--- src/rtl/reg_array6_streamer.sv ---
// Streams a snapshot of a six-entry register bank (d1..d6) one word per
// valid/ready handshake, in ascending or descending index order.
module reg_array6_streamer #(
  parameter int WIDTH = 16,
  parameter int IDX_W = 4
) (
  input  logic             clk,
  input  logic             reset,
  input  logic             start,
  input  logic             dir,
  input  logic             abort,
  input  logic [WIDTH-1:0] d1,
  input  logic [WIDTH-1:0] d2,
  input  logic [WIDTH-1:0] d3,
  input  logic [WIDTH-1:0] d4,
  input  logic [WIDTH-1:0] d5,
  input  logic [WIDTH-1:0] d6,
  output logic [WIDTH-1:0] out_data,
  output logic [IDX_W-1:0] out_idx,
  output logic             out_valid,
  input  logic             out_ready,
  output logic             busy,
  output logic             done
);

  typedef enum logic [1:0] {
    IDLE   = 2'd0,
    STREAM = 2'd1,
    DONE   = 2'd2
  } state_t;

  localparam logic [IDX_W-1:0] LastIdx = IDX_W'(5);

  state_t           state_q, state_d;
  logic [WIDTH-1:0] shadow_q [6];
  logic [WIDTH-1:0] shadow_d [6];
  logic             dir_q, dir_d;
  logic [IDX_W-1:0] idx_q, idx_d;
  logic [WIDTH-1:0] data_q, data_d;
  logic             valid_q, busy_q, done_q;
  logic             capture;
  logic             lastWord;
  logic [IDX_W-1:0] nextIdx;
  logic [WIDTH-1:0] nextData;

  assign lastWord = dir_q ? (idx_q == '0) : (idx_q == LastIdx);
  assign nextIdx  = dir_q ? (idx_q - IDX_W'(1)) : (idx_q + IDX_W'(1));

  // Explicit mux keeps the out-of-range index codes from reaching the shadow array.
  always_comb begin
    nextData = '0;
    case (nextIdx)
      IDX_W'(0): nextData = shadow_q[0];
      IDX_W'(1): nextData = shadow_q[1];
      IDX_W'(2): nextData = shadow_q[2];
      IDX_W'(3): nextData = shadow_q[3];
      IDX_W'(4): nextData = shadow_q[4];
      IDX_W'(5): nextData = shadow_q[5];
      default:   nextData = '0;
    endcase
  end

  always_comb begin
    state_d = state_q;
    dir_d   = dir_q;
    idx_d   = idx_q;
    data_d  = data_q;
    capture = 1'b0;
    for (int i = 0; i < 6; i++) shadow_d[i] = shadow_q[i];

    case (state_q)
      IDLE: begin
        if (start && !abort) capture = 1'b1;
      end
      STREAM: begin
        if (abort) begin
          state_d = IDLE;
          idx_d   = '0;
        end else if (out_ready) begin
          if (lastWord) begin
            state_d = DONE;
          end else begin
            idx_d  = nextIdx;
            data_d = nextData;
          end
        end
      end
      DONE: begin
        if (abort) begin
          state_d = IDLE;
          idx_d   = '0;
        end else if (start) begin
          capture = 1'b1;
        end else begin
          state_d = IDLE;
        end
      end
      default: begin
        state_d = IDLE;
        idx_d   = '0;
      end
    endcase

    // The first word is taken straight from the inputs, since the shadow loads on the same edge.
    if (capture) begin
      shadow_d[0] = d1;
      shadow_d[1] = d2;
      shadow_d[2] = d3;
      shadow_d[3] = d4;
      shadow_d[4] = d5;
      shadow_d[5] = d6;
      dir_d       = dir;
      state_d     = STREAM;
      idx_d       = dir ? LastIdx : '0;
      data_d      = dir ? d6 : d1;
    end
  end

  always_ff @(posedge clk or posedge reset) begin
    if (reset) begin
      state_q <= IDLE;
      dir_q   <= 1'b0;
      idx_q   <= '0;
      data_q  <= '0;
      valid_q <= 1'b0;
      busy_q  <= 1'b0;
      done_q  <= 1'b0;
      for (int i = 0; i < 6; i++) shadow_q[i] <= '0;
    end else begin
      state_q <= state_d;
      dir_q   <= dir_d;
      idx_q   <= idx_d;
      data_q  <= data_d;
      valid_q <= (state_d == STREAM);
      busy_q  <= (state_d == STREAM);
      done_q  <= (state_d == DONE);
      for (int i = 0; i < 6; i++) shadow_q[i] <= shadow_d[i];
    end
  end

  assign out_data  = data_q;
  assign out_idx   = idx_q;
  assign out_valid = valid_q;
  assign busy      = busy_q;
  assign done      = done_q;

endmodule

--- config.mk ---
export PLATFORM = asap7
export DESIGN_NAME = reg_array6_streamer
export DESIGN_NICKNAME = d
export VERILOG_FILES = /design/src/rtl/reg_array6_streamer.sv
export SDC_FILE = /design/constraint.sdc
export NUM_CORES = 1
export LEC_CHECK = 0
export BUFFER_PORTS_ARGS = -buffer_cell BUFx4_ASAP7_75t_R
export CORE_AREA = 1 1 16 14.7
export CORNER = WC
export DETAILED_ROUTE_END_ITERATION = 10
export DIE_AREA = 0 0 17 15.7
export PLACE_DENSITY = 0.74
export SYNTH_ARGS = -nofsm -noshare
export SYNTH_HDL_FRONTEND = slang
export SYNTH_SLANG_ARGS = --single-unit
--- constraint.sdc ---
# times in ps, capacitances in fF
create_clock -name clk -period 1920 [get_ports clk]
set_input_delay 192 -clock clk [delete_from_list [all_inputs] [get_ports clk]]
set_output_delay 192 -clock clk [all_outputs]
set_load 10 [all_outputs]
Yosys cells after proc, flatten, opt, wreduce, memory -nomap -nowiden --
Index checks and enable logic that the tools add are counted.
Word-level totals: bits of input ports 102, word-level logic and storage cells 66, register bits 121, output and inout bits 23
Operators by class: reductions and logical operators 9, mux-type cells 27, add/sub/neg operators 2, equal/unequal tests 16
Operators by type and width (count):
- $mux W16 | 6
- $pmux W16 S6 | 1
- $mux W4 | 6
- $eq A4 B3 Y1 const B | 3
- $mux W2 | 6
- $pmux W4 S3 | 1
- $eq A4 B2 Y1 const B | 2
- $logic_not A4 Y1 | 2
- $ne A4 B4 Y1 const B | 2
- $reduce_and A4 Y1 | 2
- $pmux W2 S3 | 1
- $add A4 B1 Y4 const B | 1
- $eq A2 B1 Y1 const B | 2
- $eq A2 B2 Y1 const B | 2
- $eq A4 B1 Y1 const B | 1
- $mux W1 | 4
- $ne A2 B2 Y1 const B | 2
- $reduce_bool A2 Y1 | 2
- $sub A4 B1 Y4 const B | 1
- $mux W3 | 1
- $ne A3 B3 Y1 const B | 1
- $logic_not A2 Y1 | 1
- $ne A2 B1 Y1 const B | 1
- $pmux W1 S2 | 1
- 2 further kinds | 2

Logic depth before layout (Yosys ltp) --
Gate-level depths: netlist of run 1.
word-level depth 9, gate-level depth with buffers 9, gate-level depth less buffers 7

Worst setup path before layout of run 1 --
No wires, ideal clock.
path kind reg-to-reg, start point register idx_q[0] (netlist: out_idx[0]), end point register data_q[4] (netlist: out_data[4]), data required time 1881.5 ps, stages on the path, launching flop included 10, setup time 38.5 ps, period minus slack after synthesis 548.6 ps, buffers on the path 2, arrival 510.1 ps, path slack 1371.4 ps, cells stage by stage DFFASRHQNx1 > FAx1 > BUFx12f > XOR2x1 > OR3x1 > AO21x2 > BUFx6f > OA22x2 > OA211x2 > AOI221x1
Between the ends: cells in the longest elaborated chain, start to end 9, elaborated cells between the ends (all ways) 20, classes of those cells add/sub (2); eq/ne (7); mux (8); reduce/logical (3)
RTL lines:
- from (decl) | RTL line 38 | logic [IDX_W-1:0] idx_q, idx_d;
- from (signal assigned) | RTL line 132 | idx_q <= idx_d;
- $add A4 B1 Y4 / $sub A4 B1 Y4 (equally long branches) | RTL line 47 | assign nextIdx = dir_q ? (idx_q - IDX_W'(1)) : (idx_q + IDX_W'(1));
- $mux W4 | RTL line 47
- $eq A4 B3 Y1, or another cell as far along | RTL line 52 | case (nextIdx)
- $pmux W16 S6 | RTL line 52
- $mux W16 | RTL line 80 | if (lastWord) begin
- $mux W16 | RTL line 79 | end else if (out_ready) begin
- $mux W16 | RTL line 76 | if (abort) begin
- $mux W16 | RTL line 71 | case (state_q)
- $mux W16 | RTL line 105 | if (capture) begin
- to (signal assigned) | RTL line 133 | data_q <= data_d;
- to (decl) | RTL line 39 | logic [WIDTH-1:0] data_q, data_d;
Several ways; a longest one is shown, not always the timed one. The select of a mux whose other input is x is not followed. A chain may end at the register's enable or synchronous reset.

Worst setup path in the final report of run 1 --
start point register idx_q[1] (netlist: out_idx[1]), end point register data_q[15] (netlist: out_data[15])
The elaborated chain is that of the path after synthesis.

==> results.md, run 1 <==
| Metric | Value |
|---|---|
| Run status | completed |
| Weighted congestion at the end of routability-driven global placement | 0.548 |
| Count of input and output buffers | 124 |
| M3 usage | 17.9% |
| Min Tclk post-route | 686 ps |
| Total power consumption of the routed design | 0.000237 W |
| Pin slew with the least headroom to its limit | 272 ps |
| CP Class | register to register |
| Total Neg Setup Slack | 0 ps |
| Net load switching power | 0.0000859 W |
| Residual DRC | 0 |
| Endpoint type of the worst setup path | register |
| Headroom to the max-slew limit | 15.1% |
| Most used routing layer | M2 |
| Most common cell in the netlist | DFFASRHQNx1 |
| Area share of the largest cell type after synthesis | 50.4% |
| Vias in the first global route | 6092 |
| Clock slew at reported path FFs | 24 ps |
| First-pass GRT wire length | 3200 um |
| Total of fill cells in the finished design | 986 |
| X dimension of the die | 17 um |
| Type of origin of the critical path | register |
| Commonest cells in the netlist | DFFASRHQNx1, NAND2x1, OA21x2, INVx1 |
| I/O Pins | 125 |
| Combinational power share | 37.2% |
| Proportion of total power due to net switching | 36.3% |
| Total GRT Usage | 9.59% |
| Post-detailed-placement half-perimeter wirelength | 1500 um |
| Register bit count reported by yosys | 119 |
| 1st-pass router iterations | 3 |
| Number of H-tree branching levels | 4 |
| Arrival time at the worst endpoint | 768 ps |
| TritonCTS Buffers | 17 |
| DR iter-0 viols | 168 |
| Row cnt | 50 |
| M2 track demand over resource | 23.0% |
| Setup Fix Bufs, Post-CTS | 0 |
| Routed length per placed instance | 2.30 um |
| Worst setup skew after layout | 8.28 ps |
| Worst-path fanout max | 16 |
| Ratio of cells with drive above 1 in the final layout | 43.0% |
| Post-placement worst setup slack | 1239 ps |
| Floorplan die height | 15.7 um |
| Pint | 0.000150 W |
| CP required | 2002 ps |
| Maximum buffer depth of the clock tree | 2 |
| Number of synthesis warnings | 1 |
| Pins Over Slew Limit | 0 |
| Clock insertion delay at the later pin of the skew report | 124 ps |
| Share of the yosys chip area belonging to registers | 50.4% |
| Netlist area before placement | 89.5 um^2 |
| # nets final | 892 |
| Resized cells post-CTS | 0 |
| Starting Density | 44.3% |
| Floorplan Core Area | 202 um^2 |
| Area leader, netlist | DFFASRHQNx1 |
| Leading cell types by total area after synthesis | DFFASRHQNx1, OA21x2, NAND2x1, OA211x2, AOI221x1 |
| Final hold violation count | 0 |
| Post-Route WL | 2080 um |
| Final setup violation count | 0 |
| Avg Synthesized Cell Area | 0.158 um^2 |
| Num Clock Sinks | 119 |
| Part of the total power dissipated in sequential elements | 36.8% |
| TritonCTS clock tree | built |
| Antenna Violating Nets Remaining | 0 |
| Leftover overflow at the end of global routing | 0 |
| Cells after Synth | 565 |
| Total inserted antenna cells | 0 |
| Via count | 6502 |
| Setup slack after layout | 1234 ps |
| Total die area | 267 um^2 |
| Hold crit path type | register to register |
| Number of max-cap violations | 0 |
| Total power divided by cell area | 2100 nW/um^2 |
| Leakage power figure | 1070 nW |
| Predominant post-synthesis flop cell | DFFASRHQNx1 |
| GR M4 Demand/Resource | 4.24% |
| Number of distinct library cells after synthesis | 32 |
| Clock tree root driver cell | BUFx4 |
| Largest net degree at the start of global routing | 81 |
| Peak supply drop | 0.869 mV |
| Hold Buf Count CTS | 0 |
| Clock network power share | 26.0% |
| Drt via density | 7.21 |
| Max Fclk | 1460 MHz |
| Unrepaired setup endpoints after global routing | false |
| Share of flip-flops with an asynchronous set or reset after synthesis | 100% |
| Period utilization | 35.7% |
| Area growth from synthesis to layout | 25.9% |
[worst max-delay path, cell delays in order, from the launching register on]
cell and delay [ps]:
DFFASRHQNx1 143, FAx1 151, XNOR2x1 57, OR4x1 66, OA211x2 96, OR2x2 52
OA211x2 54, AOI221x1 23
[registers in the layout, summed over array words and instances (netlist names)]
| signal | flops |
|---|---|
| out_data | 16 |
| shadow_q | 96 |
| done | 1 |
| state_q | 1 |
| dir_q | 1 |
| out_idx | 4 |
[power by group through the flow]
stage,Clock (W),Sequential (W),Combinational (W)
detailed placement,0,0.0000878,0.0000881
global placement,0,0.0000878,0.0000869
finish,0.0000615,0.0000871,0.0000881
floorplan,0,0.0000852,0.0000733
global route,0.0000639,0.0000880,0.0000916
CTS,0.0000619,0.0000870,0.0000883
[cells in the final DEF (no fill, tap or decap), types with 6 or more instances in the layout]
cell type | Yosys | layout
OR2x2 | 14 | 14
OA222x2 | 15 | 15
OA21x2 | 101 | 101
BUFx4 | 0 | 125
OA211x2 | 31 | 31
OR3x1 | 11 | 11
AO21x1 | 9 | 9
DFFASRHQNx1 | 119 | 119
OA22x2 | 12 | 12
AND3x1 | 6 | 6
BUFx10 | 0 | 16
NAND2x1 | 116 | 116
TIEHIx1 | 1 | 119
INVx1 | 41 | 40
AOI221x1 | 16 | 16
[layout make-up]
class,count,area [um^2],share of cell area [%]
flip-flops and latches,119,45.1,40.0
multi-input cells,359,38.8,34.4
repair buffers,128,13.0,11.6
tie cells,119,5.21,4.62
clock buffers,18,3.54,3.14
well taps,100,2.92,2.59
inverters,45,2.07,1.84
clock inverters,14,2.06,1.82
[metal layers]
metal  vias to the layer above  wire length (um)  share of wire, %
M1                        2298                 -                 -
M2                        3636               756                36
M3                         498               978                47
M4                          70               276                13
M5                           0                64               3.1
M6                           0                 0                 0
M7                           -                 0                 0
[final timing paths]
kind / startpoint / to / slack, ps / cells after the start
max in group asynchronous: reset / shadow_q[49] / 1547 / 3
hold reg to reg: out_data[13] / out_data[13] / 97 / 1
setup / recovery: out_idx[1] / out_data[15] / 1234 / 7
hold / removal: out_data[13] / out_data[13] / 97 / 1
min in group asynchronous: reset / done / 133 / 2
setup reg to reg: out_idx[1] / out_data[15] / 1234 / 7
[cells by family (layout without fill, tap and decap cells)]
kind of cell               count (synthesis)  count (layout)  share of synthesized area, %
buffers and inverters                     86             205                          6.29
adders and majority gates                  1               1                         0.228
xor gates and xnor gates                   4               4                         0.749
AOI/OAI and AO/OA                        191             191                          25.9
and+or+nand+nor                          163             163                          16.4
DFF                                      119             119                          50.4
other                                      1             119                        0.0489
[stage by stage]
step	cell area (um^2)	hold slack, ps	instances	utilization, %
after global routing	113	100	902	55.8
after floorplan	94.7	90.5	683	-
after global placement	107	97.1	870	53.0
after detailed placement	107	94.2	870	53.0
final	113	97.1	902	55.8
after CTS	113	97.1	902	55.8
Note: power is estimated with default switching activity, not from simulation.
==> inputs of run 2 (changes only) <==
--- a/config.mk
+++ b/config.mk
@@ -10,7 +10,7 @@
 export CORNER = WC
 export DETAILED_ROUTE_END_ITERATION = 10
 export DIE_AREA = 0 0 17 15.7
-export PLACE_DENSITY = 0.74
+export PLACE_DENSITY = 0.77
 export SYNTH_ARGS = -nofsm -noshare
 export SYNTH_HDL_FRONTEND = slang
 export SYNTH_SLANG_ARGS = --single-unit
==> constraint.sdc (replaced) <==
# times in ps, capacitances in fF
create_clock -name clk -period 630 [get_ports clk]
set_input_delay 63 -clock clk [delete_from_list [all_inputs] [get_ports clk]]
set_output_delay 63 -clock clk [all_outputs]
set_load 10 [all_outputs]
==> run 2 against run 1 <==
  * Cell area rose by 7.0%
  * Flip-flop and latch count did not move
  * Cell count rose by 12%
  * Worst setup slack got worse by 1200 ps
  * Via count rose by 7.6%
  * Die area did not move
  * Combinational power rose to 3.2 times the previous value
  * Worst hold slack got worse by 99 ps
  * Sequential share of layout area fell by 2.6 points
  * The run now ends with hold timing unresolved
==> results.md, run 2 (synthesis gave the netlist of run 1 again) <==
| Metric | Value |
|---|---|
| Pin slew with the least headroom to its limit | 253 ps |
| M2 Wirelength | 782 um |
| I/O Pins | 125 |
| Clock tree root driver cell | BUFx4 |
| Most frequent cells in the layout | BUFx4, DFFASRHQNx1, TIEHIx1 |
| Number of H-tree branching levels | 4 |
| Post-Route WL | 2190 um |
| Terminus of the critical flop-to-flop path | out_data[15] |
| Total inserted antenna cells | 0 |
| Amount of wire on M3 after detailed routing | 1050 um |
| Residual DRC | 0 |
| Setup Fix Bufs, Post-CTS | 0 |
| X dimension of the die | 17 um |
| Hold Buf Count CTS | 97 |
| Arrival time at the worst endpoint | 688 ps |
| Peak supply drop | 2.64 mV |
| Run status | finished with violations |
| Vias in the first global route | 6354 |
| Total Neg Setup Slack | 0 ps |
| Leakage power figure | 1190 nW |
| Largest net degree at the start of global routing | 68 |
| Maximum buffer depth of the clock tree | 2 |
| Max stage delay cell, worst path | DFFASRHQNx1 |
| Drt via density | 6.92 |
| Cell repeated most along the worst path | OA211x2 |
| Worst-path fanout max | 16 |
| Worst reg2reg setup slack | 26 ps |
| Period utilization | 95.9% |
| # nets final | 1002 |
| Row cnt | 50 |
| Final setup violation count | 0 |
| Post-detailed-placement half-perimeter wirelength | 1520 um |
| Reg-to-reg critical path startpoint | out_idx[1] |
| Hold crit path type | input pin to asynchronous set/reset pin |
| Weighted congestion at the end of routability-driven global placement | 0.581 |
| Ratio of cells with drive above 1 in the final layout | 49.8% |
| Type of origin of the critical path | register |
| Violated checks | hold timing |
| Area growth from synthesis to layout | 34.7% |
| TritonCTS Buffers | 17 |
| Largest reg by FF count | shadow_q |
| Num Clock Sinks | 119 |
| Pins Over Slew Limit | 0 |
| Floorplan Core Area | 202 um^2 |
| Total die area | 267 um^2 |
| Biggest cell delay along the critical path | 106 ps |
| Sequential Area | 45.1 um^2 |
| Min Tclk post-route | 604 ps |
| Cell Chain, Critical Path | FAx1 > BUFx2 > INVx1 > OR3x1 > OA211x2 > OR2x2 > OA211x2 > AOI221x1 |
| Antenna Violating Nets Remaining | 0 |
| Clock insertion delay at the later pin of the skew report | 126 ps |
| Hold_ws | -1.40 ps |
| Routed length per placed instance | 2.17 um |
| Max Fclk | 1660 MHz |
| Total of fill cells in the finished design | 983 |
| CP Class | register to register |
| First-pass GRT wire length | 3350 um |
| Final hold violation count | 1 |
| Core utilization of the finished layout | 59.7% |
| Number of max-cap violations | 0 |
| Detail Route M4 WL | 292 um |
| Endpoint type of the worst setup path | register |
| DR iter-0 viols | 209 |
| Starting Density | 44.3% |
| Via count | 6995 |
| Largest register FFs | 96 |
| Most common library cell in the layout ignoring fill and taps | BUFx4 |
| Resized cells post-CTS | 0 |
| Unrepaired setup endpoints after global routing | false |
| Clock slew at reported path FFs | 22 ps |
| Floorplan die height | 15.7 um |
| 1st-pass router iterations | 4 |
| Register-to-Register Path Depth | 8 |
| Worst setup skew after layout | 9.23 ps |
| TritonCTS clock tree | built |
| CP required | 714 ps |
| Headroom to the max-slew limit | 21.0% |
| Leftover overflow at the end of global routing | 0 |
| Count of input and output buffers | 124 |
| Area occupied by multi-input gates | 38.8 um^2 |
| Total power divided by cell area | 6140 nW/um^2 |
| Total GRT Usage | 10.1% |
run 2: cell type report:
cell class / instances / share of cell area, %
clock buffer: 23 / 3.74
sequential: 119 / 37.4
timing repair buffer: 238 / 17.7
tap: 100 / 2.42
tie: 119 / 4.32
multi-input combinational: 359 / 32.1
inverter: 45 / 1.72
clock inverter: 8 / 0.605
run 2: metal layers:
metal | GRT usage, % | vias up | part of all wire, %
M7 | 0 | - | 0
M1 | - | 2516 | -
M4 | 3.76 | 81 | 13
M3 | 19.2 | 568 | 48
M2 | 24.0 | 3830 | 36
M5 | 2.56 | 0 | 3.2
M6 | 0 | 0 | 0
run 2: worst max-delay path by stage:
stage,cells after the start,from,endpoint,slack [ps]
2_1_floorplan,1,reset,dir_q,4
3_5_place_dp,8,out_idx[1],out_data[15],32
4_1_cts,8,out_idx[1],out_data[15],26
3_3_place_gp,8,out_idx[1],out_data[15],42
5_1_grt,8,out_idx[1],out_data[0],16
6_report,8,out_idx[1],out_data[15],26
run 2: report_power, final:
group          switching [W]  internal [W]
clock              0.0000755      0.000121
sequential         0.0000386      0.000227
combinational       0.000143      0.000135
run 2: worst max-delay path: cells and delay by family, from the launching register on:
family | cells | cell delay (ps)
AOI/OAI and AO/OA | 3 | 165
buffers and inverters | 2 | 88
and+or+nand+nor | 2 | 97
DFF | 1 | 106
adders and majority gates | 1 | 106
run 2: per-stage QoR:
| step | cell area (um^2) | power, W | cells | setup WS (ps) |
|---|---|---|---|---|
| 6_report | 121 | 0.000741 | 1011 | 25.9 |
| 3_3_place_gp | 108 | 0.000534 | 882 | 42.1 |
| 3_5_place_dp | 108 | 0.000536 | 882 | 32.2 |
| 5_1_grt | 121 | 0.000760 | 1011 | 16.1 |
| 4_1_cts | 121 | 0.000740 | 1010 | 25.8 |
| 2_1_floorplan | 94.7 | 0.000481 | 683 | 3.84 |
